File: src/rtl/key_repeat_ctrl_pkg.sv
// ----------------------------------------------------------------------------
// tetris_pkg : keycodes, key classes and controller states for key_repeat_ctrl
// Revision   : 1.0
// ----------------------------------------------------------------------------
`default_nettype none

package tetris_pkg;

  localparam logic [7:0] KEY_LEFT  = 8'h04;
  localparam logic [7:0] KEY_RIGHT = 8'h07;
  localparam logic [7:0] KEY_DOWN  = 8'h16;
  localparam logic [7:0] KEY_ROT   = 8'h1A;
  localparam logic [7:0] KEY_DROP  = 8'h2C;

  typedef enum logic [2:0] {
    KC_NONE  = 3'd0,
    KC_LEFT  = 3'd1,
    KC_RIGHT = 3'd2,
    KC_DOWN  = 3'd3,
    KC_ROT   = 3'd4,
    KC_DROP  = 3'd5
  } key_class_t;

  typedef enum logic [2:0] {
    ST_IDLE   = 3'd0,
    ST_FIRST  = 3'd1,
    ST_DAS    = 3'd2,
    ST_REPEAT = 3'd3,
    ST_HOLD   = 3'd4
  } ctrl_state_t;

  function automatic key_class_t decode_key(input logic [7:0] code);
    case (code)
      KEY_LEFT:  return KC_LEFT;
      KEY_RIGHT: return KC_RIGHT;
      KEY_DOWN:  return KC_DOWN;
      KEY_ROT:   return KC_ROT;
      KEY_DROP:  return KC_DROP;
      default:   return KC_NONE;
    endcase
  endfunction

  // Bit order: {hard_drop, rotate, move_down, move_right, move_left}
  function automatic logic [4:0] class_pulse(input key_class_t kc);
    logic [4:0] p;
    p = 5'b0;
    case (kc)
      KC_LEFT:  p[0] = 1'b1;
      KC_RIGHT: p[1] = 1'b1;
      KC_DOWN:  p[2] = 1'b1;
      KC_ROT:   p[3] = 1'b1;
      KC_DROP:  p[4] = 1'b1;
      default:  p = 5'b0;
    endcase
    return p;
  endfunction

endpackage

`default_nettype wire

File: src/rtl/key_repeat_ctrl_if.sv
// ----------------------------------------------------------------------------
// key_repeat_ctrl_if : keyboard-side inputs and move-pulse outputs
// Revision           : 1.0
// ----------------------------------------------------------------------------
`default_nettype none

interface key_repeat_ctrl_if;
  logic [7:0] keycode;
  logic       enable;
  logic       move_left;
  logic       move_right;
  logic       move_down;
  logic       rotate;
  logic       hard_drop;
  logic       key_active;

  modport master (
    output keycode, enable,
    input  move_left, move_right, move_down, rotate, hard_drop, key_active
  );

  modport slave (
    input  keycode, enable,
    output move_left, move_right, move_down, rotate, hard_drop, key_active
  );
endinterface

`default_nettype wire

File: src/rtl/key_repeat_ctrl_keycode_filter.sv
// ----------------------------------------------------------------------------
// keycode_filter : two-sample stability filter on the raw keycode plus decode
// Revision       : 1.0
// ----------------------------------------------------------------------------
`default_nettype none

module keycode_filter
  import tetris_pkg::*;
(
  input  logic       frame_clk,
  input  logic       Reset,
  input  logic [7:0] keycode,
  output key_class_t key_class,
  output logic       class_changed
);

  logic [7:0] kq_q, kq_d;
  logic [7:0] kstable_q, kstable_d;

  always_comb begin
    kq_d      = keycode;
    kstable_d = (keycode == kq_q) ? kq_q : kstable_q;
  end

  always_ff @(posedge frame_clk or posedge Reset) begin
    if (Reset) begin
      kq_q      <= 8'h00;
      kstable_q <= 8'h00;
    end else begin
      kq_q      <= kq_d;
      kstable_q <= kstable_d;
    end
  end

  // Class of the value kstable takes at this edge, so the FSM reacts on that same edge
  assign key_class     = decode_key(kstable_d);
  assign class_changed = (key_class != decode_key(kstable_q));

endmodule

`default_nettype wire

File: src/rtl/key_repeat_ctrl.sv
// ----------------------------------------------------------------------------
// key_repeat_ctrl : filtered keycode -> one-frame move pulses with DAS/repeat
// Revision        : 1.0
// ----------------------------------------------------------------------------
`default_nettype none

module key_repeat_ctrl
  import tetris_pkg::*;
#(
  parameter int unsigned DAS_FRAMES      = 10,
  parameter int unsigned ARR_FRAMES      = 3,
  parameter int unsigned SOFT_ARR_FRAMES = 2
) (
  input  logic              frame_clk,
  input  logic              Reset,
  key_repeat_ctrl_if.slave  bus
);

  localparam logic [7:0] DAS_RELOAD  = 8'(DAS_FRAMES - 1);
  localparam logic [7:0] ARR_RELOAD  = 8'(ARR_FRAMES - 1);
  localparam logic [7:0] SOFT_RELOAD = 8'(SOFT_ARR_FRAMES - 1);

  key_class_t  key_class;
  logic        class_changed;

  ctrl_state_t state_q, state_d, eff_state;
  logic [7:0]  count_q, count_d;
  logic [4:0]  pulse_q, pulse_d;
  logic        active_q, active_d;

  keycode_filter u_filter (
    .frame_clk     (frame_clk),
    .Reset         (Reset),
    .keycode       (bus.keycode),
    .key_class     (key_class),
    .class_changed (class_changed)
  );

  always_comb begin
    state_d   = state_q;
    count_d   = count_q;
    pulse_d   = 5'b0;
    active_d  = 1'b0;
    eff_state = state_q;
    if (!bus.enable || key_class == KC_NONE) begin
      state_d = ST_IDLE;
      count_d = 8'h00;
    end else begin
      active_d = 1'b1;
      if (state_q == ST_IDLE || class_changed) begin
        pulse_d = class_pulse(key_class);
        state_d = ST_FIRST;
        case (key_class)
          KC_LEFT, KC_RIGHT: count_d = DAS_RELOAD;
          KC_DOWN:           count_d = SOFT_RELOAD;
          default:           count_d = 8'h00;
        endcase
      end else begin
        // FIRST only marks the pulse cycle; the counter already runs as its successor
        if (state_q == ST_FIRST) begin
          case (key_class)
            KC_LEFT, KC_RIGHT: eff_state = ST_DAS;
            KC_DOWN:           eff_state = ST_REPEAT;
            default:           eff_state = ST_HOLD;
          endcase
        end
        case (eff_state)
          ST_DAS, ST_REPEAT: begin
            if (count_q == 8'h00) begin
              pulse_d = class_pulse(key_class);
              state_d = ST_REPEAT;
              count_d = (key_class == KC_DOWN) ? SOFT_RELOAD : ARR_RELOAD;
            end else begin
              state_d = eff_state;
              count_d = count_q - 8'd1;
            end
          end
          default: state_d = ST_HOLD;
        endcase
      end
    end
  end

  always_ff @(posedge frame_clk or posedge Reset) begin
    if (Reset) begin
      state_q  <= ST_IDLE;
      count_q  <= 8'h00;
      pulse_q  <= 5'b0;
      active_q <= 1'b0;
    end else begin
      state_q  <= state_d;
      count_q  <= count_d;
      pulse_q  <= pulse_d;
      active_q <= active_d;
    end
  end

  assign bus.move_left  = pulse_q[0];
  assign bus.move_right = pulse_q[1];
  assign bus.move_down  = pulse_q[2];
  assign bus.rotate     = pulse_q[3];
  assign bus.hard_drop  = pulse_q[4];
  assign bus.key_active = active_q;

endmodule

`default_nettype wire

File: src/flat_wrapper.sv
// flat-port wrapper written by rule: the top's interface ports become plain ports
module key_repeat_ctrl_flat import tetris_pkg::*;
#(
  parameter int unsigned DAS_FRAMES      = 10,
  parameter int unsigned ARR_FRAMES      = 3,
  parameter int unsigned SOFT_ARR_FRAMES = 2
)
  (frame_clk, Reset, bus_keycode, bus_enable, bus_move_left, bus_move_right, bus_move_down, bus_rotate, bus_hard_drop, bus_key_active);
  key_repeat_ctrl_if bus_i ();
  input  logic frame_clk;
  input  logic Reset;
  input wire logic [$bits(bus_i.keycode)-1:0] bus_keycode;
  input wire logic [$bits(bus_i.enable)-1:0] bus_enable;
  output wire logic [$bits(bus_i.move_left)-1:0] bus_move_left;
  output wire logic [$bits(bus_i.move_right)-1:0] bus_move_right;
  output wire logic [$bits(bus_i.move_down)-1:0] bus_move_down;
  output wire logic [$bits(bus_i.rotate)-1:0] bus_rotate;
  output wire logic [$bits(bus_i.hard_drop)-1:0] bus_hard_drop;
  output wire logic [$bits(bus_i.key_active)-1:0] bus_key_active;
  assign bus_i.keycode = bus_keycode;
  assign bus_i.enable = bus_enable;
  assign bus_move_left = bus_i.move_left;
  assign bus_move_right = bus_i.move_right;
  assign bus_move_down = bus_i.move_down;
  assign bus_rotate = bus_i.rotate;
  assign bus_hard_drop = bus_i.hard_drop;
  assign bus_key_active = bus_i.key_active;
  key_repeat_ctrl #(.DAS_FRAMES(DAS_FRAMES), .ARR_FRAMES(ARR_FRAMES), .SOFT_ARR_FRAMES(SOFT_ARR_FRAMES)) u_core (.frame_clk(frame_clk), .Reset(Reset), .bus(bus_i));
endmodule
File: config.mk
export PLATFORM = asap7
export DESIGN_NAME = key_repeat_ctrl_flat
export DESIGN_NICKNAME = d
export VERILOG_FILES = /design/src/rtl/key_repeat_ctrl_pkg.sv /design/src/rtl/key_repeat_ctrl_if.sv /design/src/rtl/key_repeat_ctrl_keycode_filter.sv /design/src/rtl/key_repeat_ctrl.sv /design/src/flat_wrapper.sv
export SDC_FILE = /design/constraint.sdc
export NUM_CORES = 1
export LEC_CHECK = 0
export ABC_AREA = 1
export BUFFER_PORTS_ARGS = -buffer_cell BUFx4_ASAP7_75t_R
export CAP_MARGIN = 30
export CORE_MARGIN = 1
export CORE_UTILIZATION = 50
export CORNER = TC
export CTS_CLUSTER_DIAMETER = 5
export DETAILED_ROUTE_END_ITERATION = 6
export GPL_TIMING_DRIVEN = 0
export PLACE_DENSITY = 0.75
export SYNTH_ARGS = -nofsm -noshare
export SYNTH_HDL_FRONTEND = slang
export SYNTH_SLANG_ARGS = --single-unit
File: constraint.sdc
# times in ps, capacitances in fF
create_clock -name frame_clk -period 469 [get_ports frame_clk]
set_input_delay 0 -clock frame_clk [delete_from_list [all_inputs] [get_ports frame_clk]]
set_output_delay 0 -clock frame_clk [all_outputs]
set_load 2 [all_outputs]
==> impl_metrics.json, run 1 <==
{
  "run_status": "finished clean",
  "xor_and_xnor_area_share_after_synthesis": 0.0891,
  "drtAntennaViolNets": 0,
  "synth.ff_latch_count": 33,
  "clkSinkCount": 33,
  "antenna_cells_inserted": 0,
  "max_clock_freq_mhz": 2200,
  "standby_leakage_power_nw": 39.0,
  "synth_simple_gate_area_frac": 0.370,
  "critical_path_peak_fanout": 6,
  "power.combinational.fraction": 0.395,
  "cell_count_after_synthesis": 281,
  "post-route-drc-count": 0,
  "largest_net_degree_at_the_start_of_global_routing": 34,
  "ff_latch_area_sq_um": 12.5,
  "clock_tree.htree_level_count": 2,
  "synth_comb_area_leader": "simple AND/OR/NAND/NOR gates",
  "cp.arrival_ps": 501,
  "synth-compound-area-share": 0.156,
  "ir_drop_uv": 1390,
  "clk_latency_ps": 52,
  "place_worst_setup_slack_ps": -34.2,
  "floorplan.die_area_sq_um": 114,
  "worst_setup_path_class": "flip-flop to flip-flop",
  "synth_cell_type_count": 29,
  "wirelength_microns": 653,
  "num-fill-cells": 389,
  "num_cts_buffers": 5,
  "timing.final.crit_share": 0.968,
  "numPlacedInstances": 391,
  "vias_per_cell": 5.80,
  "grt_pass1_vias": 2470,
  "clockPowerShare": 0.260,
  "firstDrtPassIters": 2,
  "internal-power_mw": 0.111,
  "gp_weighted_congestion": 0.549,
  "syn2layout_area_growth_pct": 28.3,
  "slew_headroom": 0.796,
  "multiInputGateArea_sq_um": 23.9,
  "detail_route.wl_per_cell_microns": 1.44,
  "initialDrtViolationCount": 34,
  "min-delay-path-class": "input port to flip-flop",
  "crit_path_end_kind": "flip-flop",
  "die_y_microns": 10.7,
  "worst_ep_required_time_ps": 516,
  "switchingPower_mw": 0.0795,
  "layout_cell_share_with_drive_strength_beyond_1": 0.372,
  "gr-total-overflow": 0,
  "seq_power_share": 0.345,
  "post-route-min-period_ps": 454,
  "grt.total_usage": 0.0747,
  "worst_pin_slew_ps": 65.2,
  "ios": 17,
  "die-width_microns": 10.7,
  "cts.root.buffer_cell": "BUFx2_ASAP7_75t_R",
  "worstSetupStartpointType": "flip-flop",
  "placementRows": 31,
  "clock_skew_ps": 4.56,
  "portBuffers": 16,
  "syn-mean-instance-area_sq_um": 0.135,
  "final_max_slew_viol_count": 0,
  "total_power_mw": 0.190,
  "post-route-worst-setup-slack_ps": 15.0,
  "detailed_place.area_sq_um": 42.7,
  "pwr_density_cell_nw_per_um2": 3920,
  "cts.reportedPaths.clkPinSlew_ps": 32,
  "report.final.setup_viol": 0,
  "max-cap-violations": 0,
  "finalHoldViolations": 0,
  "placeableCoreArea_sq_um": 72.3,
  "final_cell_area_sq_um": 48.5,
  "final_net_count": 400,
  "final_cell_count_no_fill": 452,
  "routed-via-count": 2621,
  "power.share.switching": 0.418,
  "initial_core_util": 0.523,
  "tritoncts": "done",
  "synth_seq_area_share": 0.331,
  "cts-root-to-sink-buffers": 2,
  "synthesis.yosys.warnings": 1,
  "synth.cell_area_sq_um": 37.8,
  "hpwl_dp_microns": 484,
  "fin_tns_setup_ps": 0,
  "synth-adder-area-share": 0,
  "first_pass_grt_wire_length_mm": 1.10
}
metal layers:
metal	wire length, microns	global-route usage
M7	0	0
M6	0	0
M5	11	0.0161
M4	51	0.0184
M3	348	0.159
M2	242	0.168
layout by cell type (no fill, tap or decap), types with 2 or more instances in the layout:
master,n
AND3x1_ASAP7_75t_R,2
AO21x1_ASAP7_75t_R,5
XOR2x2_ASAP7_75t_R,12
NAND2x1_ASAP7_75t_R,43
OR2x2_ASAP7_75t_R,3
AOI21x1_ASAP7_75t_R,6
NAND3x1_ASAP7_75t_R,9
TIEHIx1_ASAP7_75t_R,33
BUFx2_ASAP7_75t_R,35
DFFASRHQNx1_ASAP7_75t_R,33
OR3x1_ASAP7_75t_R,3
NAND2x2_ASAP7_75t_R,19
OA21x2_ASAP7_75t_R,2
BUFx6f_ASAP7_75t_R,3
AND2x2_ASAP7_75t_R,4
INVx1_ASAP7_75t_R,37
XNOR2x2_ASAP7_75t_R,9
INVx3_ASAP7_75t_R,4
OAI21x1_ASAP7_75t_R,35
BUFx4_ASAP7_75t_R,16
NOR2x2_ASAP7_75t_R,12
BUFx3_ASAP7_75t_R,22
OAI22x1_ASAP7_75t_R,2
NOR2x1_ASAP7_75t_R,32
stage by stage:
step / utilization / hold WS [ps]
after floorplan: - / -10.4
after global placement: 0.590 / 14.9
after detailed placement: 0.590 / 15.1
after CTS: 0.640 / 4.10
after global routing: 0.671 / 2.76
final: 0.671 / 5.56
timing repair:
action                                 CTS  global route
hold buffers                            25             3
resized for setup                        5             7
setup buffers                            8            15
pin swaps                                2            15
endpoints found under the hold margin   12            33
setup endpoints to repair               15            14
critical path, cell delays in order, from the launching register on:
cell and delay [ps]:
DFFASRHQNx1_ASAP7_75t_R 76, XOR2x2_ASAP7_75t_R 38, NAND2x2_ASAP7_75t_R 19, NOR2x2_ASAP7_75t_R 25
NAND2x2_ASAP7_75t_R 27, OAI21x1_ASAP7_75t_R 26, NAND2x2_ASAP7_75t_R 26, NOR2x2_ASAP7_75t_R 16
NAND2x2_ASAP7_75t_R 23, BUFx3_ASAP7_75t_R 24, NAND3x1_ASAP7_75t_R 11, NAND2x1_ASAP7_75t_R 24
INVx1_ASAP7_75t_R 20, NOR2x2_ASAP7_75t_R 24, OAI21x1_ASAP7_75t_R 25, NAND2x1_ASAP7_75t_R 28
NOR2x1_ASAP7_75t_R 14
cells in the mapped netlist (all sizes together):
cell       number  area (sq um)
AND2            4         0.350
AND3            2         0.175
AND5            1         0.117
AO21            5         0.437
AOI21           6         0.700
AOI211          1         0.175
BUF             2         0.190
DFFASRHQN      33          12.5
INV            40          1.82
NAND2          62          6.18
NAND3          10          1.60
NOR2           44          4.37
NOR3            2         0.452
OA21            2         0.204
OAI21          35          4.08
OAI22           2         0.292
OR2             3         0.262
OR3             3         0.262
OR4             1         0.102
OR5             1         0.117
TIEHI           1        0.0437
XNOR2           9          1.44
XOR2           12          1.92
flip-flops by register name, indices dropped and copies added (netlist names):
name                       count
u_core.u_filter.kstable_q      8
u_core.bus.key_active          1
u_core.pulse_q                 5
u_core.u_filter.kq_q           8
u_core.state_q                 3
u_core.count_q                 8
logic make-up (layout without fill, tap and decap cells):
family,count (synthesis),count (layout)
flops,33,33
xor+xnor,21,21
simple gates,133,133
other cells,1,33
buf+inv,42,119
compound gates,51,51
cell type report:
class | count | share of cell area
Sequential cell | 33 | 0.258
Tap cell | 62 | 0.0373
Multi-Input combinational cell | 205 | 0.493
Buffer | 2 | 0.00451
Clock buffer | 7 | 0.0126
Timing Repair Buffer | 69 | 0.126
Clock inverter | 1 | 0.00150
Inverter | 40 | 0.0379
Tie cell | 33 | 0.0298
power by group through the flow:
stage	combinational, mW	clock [mW]	sequential (mW)
3_3_place_gp	0.0626	0	0.0678
3_5_place_dp	0.0632	0	0.0681
4_1_cts	0.0693	0.0499	0.0656
5_1_grt	0.0785	0.0523	0.0660
6_report	0.0751	0.0493	0.0656
2_1_floorplan	0.0556	0	0.0668
path summary, 6_finish.rpt:
check                                                  start                           endpoint  slack [ps]  cells after the start
hold reg to reg                u_core.count_q[6]$_DFFE_PP0P_      u_core.count_q[6]$_DFFE_PP0P_          60                      1
max in group asynchronous                              Reset        u_core.pulse_q[3]$_DFF_PP0_         429                      5
min in group asynchronous                              Reset      u_core.count_q[4]$_DFFE_PP0P_          12                      5
hold / removal                                bus_keycode[7]  u_core.u_filter.kq_q[7]$_DFF_PP0_           6                      4
setup reg to reg           u_core.u_filter.kq_q[2]$_DFF_PP0_        u_core.pulse_q[3]$_DFF_PP0_          15                     16
setup / recovery           u_core.u_filter.kq_q[2]$_DFF_PP0_        u_core.pulse_q[3]$_DFF_PP0_          15                     16
Power figures use the tool's default switching activity.
==> run 2, diff against run 1 <==
--- a/config.mk
+++ b/config.mk
@@ -15,6 +15,7 @@
 export DETAILED_ROUTE_END_ITERATION = 6
 export GPL_TIMING_DRIVEN = 0
 export PLACE_DENSITY = 0.75
+export SETUP_SLACK_MARGIN = 20.0
 export SYNTH_ARGS = -nofsm -noshare
 export SYNTH_HDL_FRONTEND = slang
 export SYNTH_SLANG_ARGS = --single-unit
==> run 2 against run 1 <==
  * Die area unchanged
  * Largest cell class unchanged
  * Non-clock buffer count up 12
  * Final area rose by 3.4%
  * Total power grew 7.5%
  * Critical path depth is 2 lower
  * Clock power increased by 22%
  * Combinational power up 5.3%
  * Critical path type unchanged
  * Sequential power down 0.6%
  * First-iteration DRC count fell by 44%
  * Cell count rose by 2.7%
  * Maximum frequency about the same
  * Utilization rose by 2.3 points
==> impl_metrics.json, run 2 (synthesized netlist as in run 1, its figures left out) <==
{
  "run_status": "finished clean",
  "layout_commonest_cell": "NAND2x1_ASAP7_75t_R",
  "tritoncts": "done",
  "antenna_cells_inserted": 0,
  "report.final.setup_viol": 0,
  "routed-via-count": 2613,
  "gp_weighted_congestion": 0.557,
  "power.combinational.fraction": 0.387,
  "vias_per_cell": 5.63,
  "placeableCoreArea_sq_um": 72.3,
  "largest_net_degree_at_the_start_of_global_routing": 34,
  "firstDrtPassIters": 3,
  "cp.arrival_ps": 502,
  "clock_tree.htree_level_count": 2,
  "wirelength_microns": 640,
  "post-route-min-period_ps": 454,
  "die_y_microns": 10.7,
  "cts.reportedPaths.clkPinSlew_ps": 35,
  "ir_drop_uv": 1490,
  "min-delay-path-class": "input port to flip-flop",
  "switchingPower_mw": 0.0826,
  "ios": 17,
  "initialDrtViolationCount": 19,
  "die-width_microns": 10.7,
  "num-fill-cells": 379,
  "num_cts_buffers": 5,
  "post-route-worst-setup-slack_ps": 15.2,
  "largest_registers_ranked_by_flip_flop_count": "u_core.count_q: 8 flops, u_core.u_filter.kq_q: 8 flops, u_core.u_filter.kstable_q: 8 flops",
  "portBuffers": 16,
  "clock_skew_ps": 5.63,
  "final_max_slew_viol_count": 0,
  "detail_route.wl_per_cell_microns": 1.38,
  "worst_setup_path_class": "flip-flop to flip-flop",
  "place_worst_setup_slack_ps": -18.6,
  "power.share.switching": 0.404,
  "placementRows": 31,
  "timing.final.crit_share": 0.968,
  "worst_pin_slew_ps": 106,
  "critical_path_peak_fanout": 7,
  "floorplan.die_area_sq_um": 114,
  "seq_power_share": 0.319,
  "gr-total-overflow": 0,
  "hpwl_dp_microns": 468,
  "drtAntennaViolNets": 0,
  "worstSetupStartpointType": "flip-flop",
  "first_pass_grt_wire_length_mm": 1.08,
  "layout_cell_share_with_drive_strength_beyond_1": 0.408,
  "standby_leakage_power_nw": 42.0,
  "clk_latency_ps": 53,
  "slew_headroom": 0.668,
  "cts-root-to-sink-buffers": 2,
  "ff_latch_area_sq_um": 12.5,
  "clkSinkCount": 33,
  "crit_path_end_kind": "flip-flop",
  "grt.total_usage": 0.0745,
  "finalHoldViolations": 0,
  "max-cap-violations": 0,
  "max_clock_freq_mhz": 2200,
  "worst_ep_required_time_ps": 518,
  "layout.cells.most_common_list": "39 x NAND2x1_ASAP7_75t_R, 36 x INVx1_ASAP7_75t_R, 35 x OAI21x1_ASAP7_75t_R, 34 x BUFx2_ASAP7_75t_R",
  "final_net_count": 412,
  "clockPowerShare": 0.294,
  "final_core_utilization": 0.693,
  "multiInputGateArea_sq_um": 24.3,
  "internal-power_mw": 0.122,
  "post-route-drc-count": 0,
  "grt_setup_unrepaired": "yes",
  "grt_pass1_vias": 2467,
  "initial_core_util": 0.523,
  "pwr_density_cell_nw_per_um2": 4080,
  "syn2layout_area_growth_pct": 32.6,
  "cts.root.buffer_cell": "BUFx2_ASAP7_75t_R"
}
## run 2: changes by cell type in the layout (fill, tap and decap cells not counted), moves of 2 or more
cell / previous run / this run
NOR2x1_ASAP7_75t_R: 32 / 30
INVx2_ASAP7_75t_R: 0 / 2
BUFx6f_ASAP7_75t_R: 3 / 6
BUFx3_ASAP7_75t_R: 22 / 32
INVx3_ASAP7_75t_R: 4 / 2
NOR2x2_ASAP7_75t_R: 12 / 14
NAND2x2_ASAP7_75t_R: 19 / 23
NAND2x1_ASAP7_75t_R: 43 / 39
## run 2: path summary, 6_finish.rpt
check / from / slack [ps] / cells past startpoint / to
max: u_core.u_filter.kq_q[2]$_DFF_PP0_ / 15 / 14 / u_core.count_q[5]$_DFFE_PP0P_
min: bus_keycode[3] / 3 / 4 / u_core.u_filter.kq_q[3]$_DFF_PP0_
max reg2reg: u_core.u_filter.kq_q[2]$_DFF_PP0_ / 15 / 14 / u_core.count_q[5]$_DFFE_PP0P_
min reg2reg: u_core.count_q[6]$_DFFE_PP0P_ / 59 / 1 / u_core.count_q[6]$_DFFE_PP0P_
max in group asynchronous: Reset / 367 / 6 / u_core.u_filter.kstable_q[3]$_DFF_PP0_
min in group asynchronous: Reset / 6 / 4 / u_core.count_q[2]$_DFFE_PP0P_
## run 2: power by group through the flow
stage / Clock [mW] / Combinational (mW) / Sequential (mW)
6_report: 0.0601 / 0.0791 / 0.0652
5_1_grt: 0.0635 / 0.0827 / 0.0656
4_1_cts: 0.0611 / 0.0743 / 0.0652
3_5_place_dp: 0 / 0.0641 / 0.0677
3_3_place_gp: 0 / 0.0636 / 0.0676
2_1_floorplan: 0 / 0.0565 / 0.0668
## run 2: routing by layer
| metal | vias to the layer above | GRT usage | routed length (microns) |
|---|---|---|---|
| M5 | 0 | 0.0154 | 7 |
| M4 | 11 | 0.0220 | 42 |
| M6 | 0 | 0 | 0 |
| M3 | 76 | 0.167 | 352 |
| M7 | - | 0 | 0 |
| M2 | 1443 | 0.154 | 237 |
| M1 | 1083 | - | - |
## run 2: worst max-delay path: stages, from the launching register on
cell and delay [ps]:
DFFASRHQNx1_ASAP7_75t_R 77, XOR2x2_ASAP7_75t_R 45, NAND2x2_ASAP7_75t_R 14, NOR2x2_ASAP7_75t_R 25
NAND2x2_ASAP7_75t_R 18, BUFx3_ASAP7_75t_R 22, OAI21x1_ASAP7_75t_R 21, NOR2x1_ASAP7_75t_R 19
NAND2x1_ASAP7_75t_R 21, NOR2x1_ASAP7_75t_R 20, OA21x2_ASAP7_75t_R 30, AOI21x1_ASAP7_75t_R 45
NOR3x2_ASAP7_75t_R 46, NAND2x1_ASAP7_75t_R 28, OAI21x1_ASAP7_75t_R 14
## run 2: area by class of cell
cell class / instances / share of cell area
clock inverters: 1 / 0.00174
repair buffers: 81 / 0.144
inverters: 40 / 0.0366
well taps: 62 / 0.0361
clock buffers: 7 / 0.0154
tie cells: 33 / 0.0288
flip-flops and latches: 33 / 0.249
multi-input cells: 205 / 0.484
plain buffers: 2 / 0.00436
## run 2: per-stage QoR
step           area [sq um]  setup TNS, ps  cells  hold slack [ps]  power, mW
3_5_place_dp           42.9           -101    391             14.8      0.132
3_3_place_gp           42.9          -63.2    391             14.7      0.131
5_1_grt                50.1          -4.38    464           0.0580      0.212
4_1_cts                48.7              0    452            0.266      0.201
2_1_floorplan          39.5              0    313            -10.4      0.123
6_report               50.1              0    464             3.09      0.204
## run 2: timing repair
item / 4_1_cts / 5_1_grt
setup endpoints to repair: 16 / 15
gates resized for setup: 8 / 6
endpoints found under the hold margin: 11 / 12
pin swaps: 34 / 26
hold buffers: 25 / 3
cloned: 0 / 0
setup buffers: 28 / 7
==> run 3, diff against run 2 <==
--- a/config.mk
+++ b/config.mk
@@ -15,7 +15,10 @@
 export DETAILED_ROUTE_END_ITERATION = 6
 export GPL_TIMING_DRIVEN = 0
 export PLACE_DENSITY = 0.75
+export RECOVER_POWER = 100
 export SETUP_SLACK_MARGIN = 20.0
 export SYNTH_ARGS = -nofsm -noshare
 export SYNTH_HDL_FRONTEND = slang
+export SYNTH_HIERARCHICAL = 1
+export SYNTH_MINIMUM_KEEP_SIZE = 0
 export SYNTH_SLANG_ARGS = --single-unit
==> run 3 against run 2 <==
  * The run now ends with setup timing unresolved
  * Maximum frequency decreased by 8.3%
  * Total power increased by 0.88%
  * Critical path depth increased by 7
  * Via count increased by 0.92%
==> impl_metrics.json, run 3 <==
{
  "run_status": "finished with violations",
  "violated_checks": "setup timing",
  "worst_ep_required_time_ps": 502,
  "post-route-min-period_ps": 495,
  "synth_seq_area_share": 0.327,
  "die_y_microns": 10.7,
  "ys.flop_type": "DFFASRHQNx1_ASAP7_75t_R",
  "first_pass_grt_wire_length_mm": 1.13,
  "final_cell_count_no_fill": 463,
  "min-delay-path-class": "input port to asynchronous set/reset pin",
  "initial_core_util": 0.509,
  "grt_setup_unrepaired": "yes",
  "synth_cell_type_count": 25,
  "drtAntennaViolNets": 0,
  "placementRows": 32,
  "cts.reportedPaths.clkPinSlew_ps": 33,
  "cp.arrival_ps": 528,
  "layout_cell_share_with_drive_strength_beyond_1": 0.396,
  "regToRegStartpoint": "u_core/u_filter/kq_q[0]$_DFF_PP0_",
  "synth.ff_latch_count": 33,
  "pwr_density_cell_nw_per_um2": 4160,
  "tritoncts": "done",
  "post-route-worst-setup-slack_ps": -25.8,
  "synth.top_cell.area_share": 0.327,
  "timing.final.crit_share": 1.05,
  "synth.cell_area_sq_um": 38.2,
  "cts.root.buffer_cell": "BUFx2_ASAP7_75t_R",
  "worst_r2r_endpoint": "u_core/count_q[7]$_DFFE_PP0P_",
  "gr-total-overflow": 0,
  "detail_route.wl_per_cell_microns": 1.44,
  "critPathLaunch": "u_core/u_filter/kq_q[0]$_DFF_PP0_",
  "critical_path_peak_fanout": 8,
  "setup.reg_to_reg.worst_slack_ps": -26,
  "detailed_place.area_sq_um": 43.2,
  "syn-mean-instance-area_sq_um": 0.134,
  "worst-r2r-cell-count": 21,
  "most_used_standard_cell_by_instance_count_after_synthesis": "OAI21x1_ASAP7_75t_R",
  "firstDrtPassIters": 4,
  "synth_top_area_cell": "DFFASRHQNx1_ASAP7_75t_R",
  "cts-root-to-sink-buffers": 2,
  "max_clock_freq_mhz": 2020,
  "postSynth.asyncResetShare": 1.00,
  "vias_per_cell": 5.70,
  "routed-via-count": 2637,
  "die-width_microns": 10.7,
  "cell_count_after_synthesis": 285,
  "initialDrtViolationCount": 32,
  "portBuffers": 16,
  "floorplan.die_area_sq_um": 115,
  "hpwl_dp_microns": 475,
  "wirelength_microns": 665,
  "num_cts_buffers": 5,
  "grt_pass1_vias": 2555,
  "antenna_cells_inserted": 0,
  "placeableCoreArea_sq_um": 75.1,
  "numPlacedInstances": 396,
  "synthesis.yosys.warnings": 34,
  "critical_path.endpoint": "u_core/count_q[7]$_DFFE_PP0P_",
  "largest_registers_ranked_by_flip_flop_count": "u_core/count_q: 8 flops, u_core/u_filter/kq_q: 8 flops, u_core/u_filter/kstable_q: 8 flops",
  "report.final.setup_viol": 15,
  "standby_leakage_power_nw": 42.3,
  "syn2layout_area_growth_pct": 29.7,
  "clkSinkCount": 33,
  "num-fill-cells": 368,
  "ir_drop_uv": 1410,
  "worst_pin_slew_ps": 143,
  "grt.total_usage": 0.0777,
  "worstSetupStartpointType": "flip-flop",
  "synth_top_cells_by_count": "43 x OAI21x1_ASAP7_75t_R, 40 x NAND2x1_ASAP7_75t_R, 35 x INVx1_ASAP7_75t_R, 35 x NOR2x1_ASAP7_75t_R, 33 x DFFASRHQNx1_ASAP7_75t_R",
  "finalHoldViolations": 0,
  "ios": 17,
  "worst_setup_path_class": "flip-flop to flip-flop",
  "clk_latency_ps": 52,
  "ys_top_cells_by_area": "DFFASRHQNx1_ASAP7_75t_R 33%, OAI21x1_ASAP7_75t_R 13%, NAND2x1_ASAP7_75t_R 9.1%, NOR2x1_ASAP7_75t_R 8.0%, NAND2x2_ASAP7_75t_R 6.5%",
  "largest_net_degree_at_the_start_of_global_routing": 18,
  "layout.cells.most_common_list": "43 x OAI21x1_ASAP7_75t_R, 35 x NAND2x1_ASAP7_75t_R, 34 x INVx1_ASAP7_75t_R",
  "slew_headroom": 0.552,
  "crit_path_end_kind": "flip-flop",
  "max-cap-violations": 0,
  "final_max_slew_viol_count": 0,
  "post-route-drc-count": 0,
  "gp_weighted_congestion": 0.555,
  "layout_commonest_cell": "OAI21x1_ASAP7_75t_R",
  "clock_tree.htree_level_count": 2,
  "final_cell_area_sq_um": 49.6,
  "clock_skew_ps": 4.74,
  "final_net_count": 409
}
## run 3: worst min-delay path by stage
stage              startpoint  slack [ps]  depth (start not counted)                           endpoint
6_report                Reset           2                          3      u_core/count_q[1]$_DFFE_PP0P_
5_1_grt        bus_keycode[7]           3                          4  u_core/u_filter/kq_q[7]$_DFF_PP0_
4_1_cts                 Reset           2                          3  u_core/u_filter/kq_q[2]$_DFF_PP0_
3_5_place_dp   bus_keycode[6]          15                          1  u_core/u_filter/kq_q[6]$_DFF_PP0_
3_3_place_gp   bus_keycode[7]          15                          1  u_core/u_filter/kq_q[7]$_DFF_PP0_
2_1_floorplan  bus_keycode[0]         -10                          0  u_core/u_filter/kq_q[0]$_DFF_PP0_
## run 3: critical path: stages, from the launching register on
cell	delay [ps]
DFFASRHQNx1_ASAP7_75t_R	73
BUFx3_ASAP7_75t_R	26
XOR2x2_ASAP7_75t_R	36
NAND2x2_ASAP7_75t_R	11
NOR2x2_ASAP7_75t_R	15
NAND2x2_ASAP7_75t_R	16
BUFx12f_ASAP7_75t_R	22
OAI21x1_ASAP7_75t_R	33
NOR2x2_ASAP7_75t_R	29
NAND2x2_ASAP7_75t_R	19
NOR2x2_ASAP7_75t_R	15
OAI21x1_ASAP7_75t_R	19
NAND2x2_ASAP7_75t_R	11
NOR2x1_ASAP7_75t_R	18
NAND2x2_ASAP7_75t_R	11
INVx2_ASAP7_75t_R	9
OAI21x1_ASAP7_75t_R	15
INVx3_ASAP7_75t_R	13
NAND2x2_ASAP7_75t_R	22
NOR2x2_ASAP7_75t_R	27
INVx2_ASAP7_75t_R	14
AOI21x1_ASAP7_75t_R	13
## run 3: area by class of cell
type,instances,area (sq um),area share
flip-flops and latches,33,12.5,0.252
repair buffers,75,6.63,0.134
well taps,64,1.87,0.0376
plain buffers,3,0.554,0.0112
multi-input cells,208,24.1,0.486
clock inverters,1,0.0729,0.00147
inverters,39,1.81,0.0364
clock buffers,7,0.612,0.0123
tie cells,33,1.44,0.0291
## run 3: metrics by stage
stage / hold slack (ps) / util / total power [mW] / setup TNS (ps) / setup WS, ps
2_1_floorplan: -10.4 / - / 0.136 / -315 / -36.7
3_3_place_gp: 14.7 / 0.576 / 0.145 / -806 / -71.4
3_5_place_dp: 14.9 / 0.576 / 0.146 / -887 / -76.5
4_1_cts: 1.55 / 0.649 / 0.204 / -217 / -22.8
5_1_grt: 2.60 / 0.660 / 0.214 / -581 / -43.8
6_report: 2.16 / 0.660 / 0.206 / -292 / -25.8
## run 3: logic make-up after synthesis
group,Yosys count,share of synthesized area
flops,33,0.327
simple gates,135,0.367
buf+inv,42,0.0595
compound gates,53,0.160
other cells,2,0.00229
xor+xnor,20,0.0843
## run 3: routing by layer
metal	up-vias	track usage	wire length (microns)
M1	1080	-	-
M2	1443	0.156	230
M3	103	0.183	371
M4	11	0.0197	54
M5	0	0.0145	8
M6	0	0	0
M7	-	0	0
## run 3: repair_timing
| item | CTS | global route |
|---|---|---|
| setup endpoints to repair | 16 | 16 |
| hold endpoints to repair | 47 | 0 |
| hold buffers | 27 | 0 |
| pin swaps | 26 | 9 |
| setup buffers | 21 | 8 |
| cloned | 3 | 0 |
| gates resized for setup | 12 | 3 |
## run 3: power breakdown
group	leakage [nW]	internal, mW	switching [mW]
clock network	0.725	0.0209	0.0289
logic	36.6	0.0355	0.0566
registers	5.01	0.0588	0.00537
total	42.3	0.115	0.0909
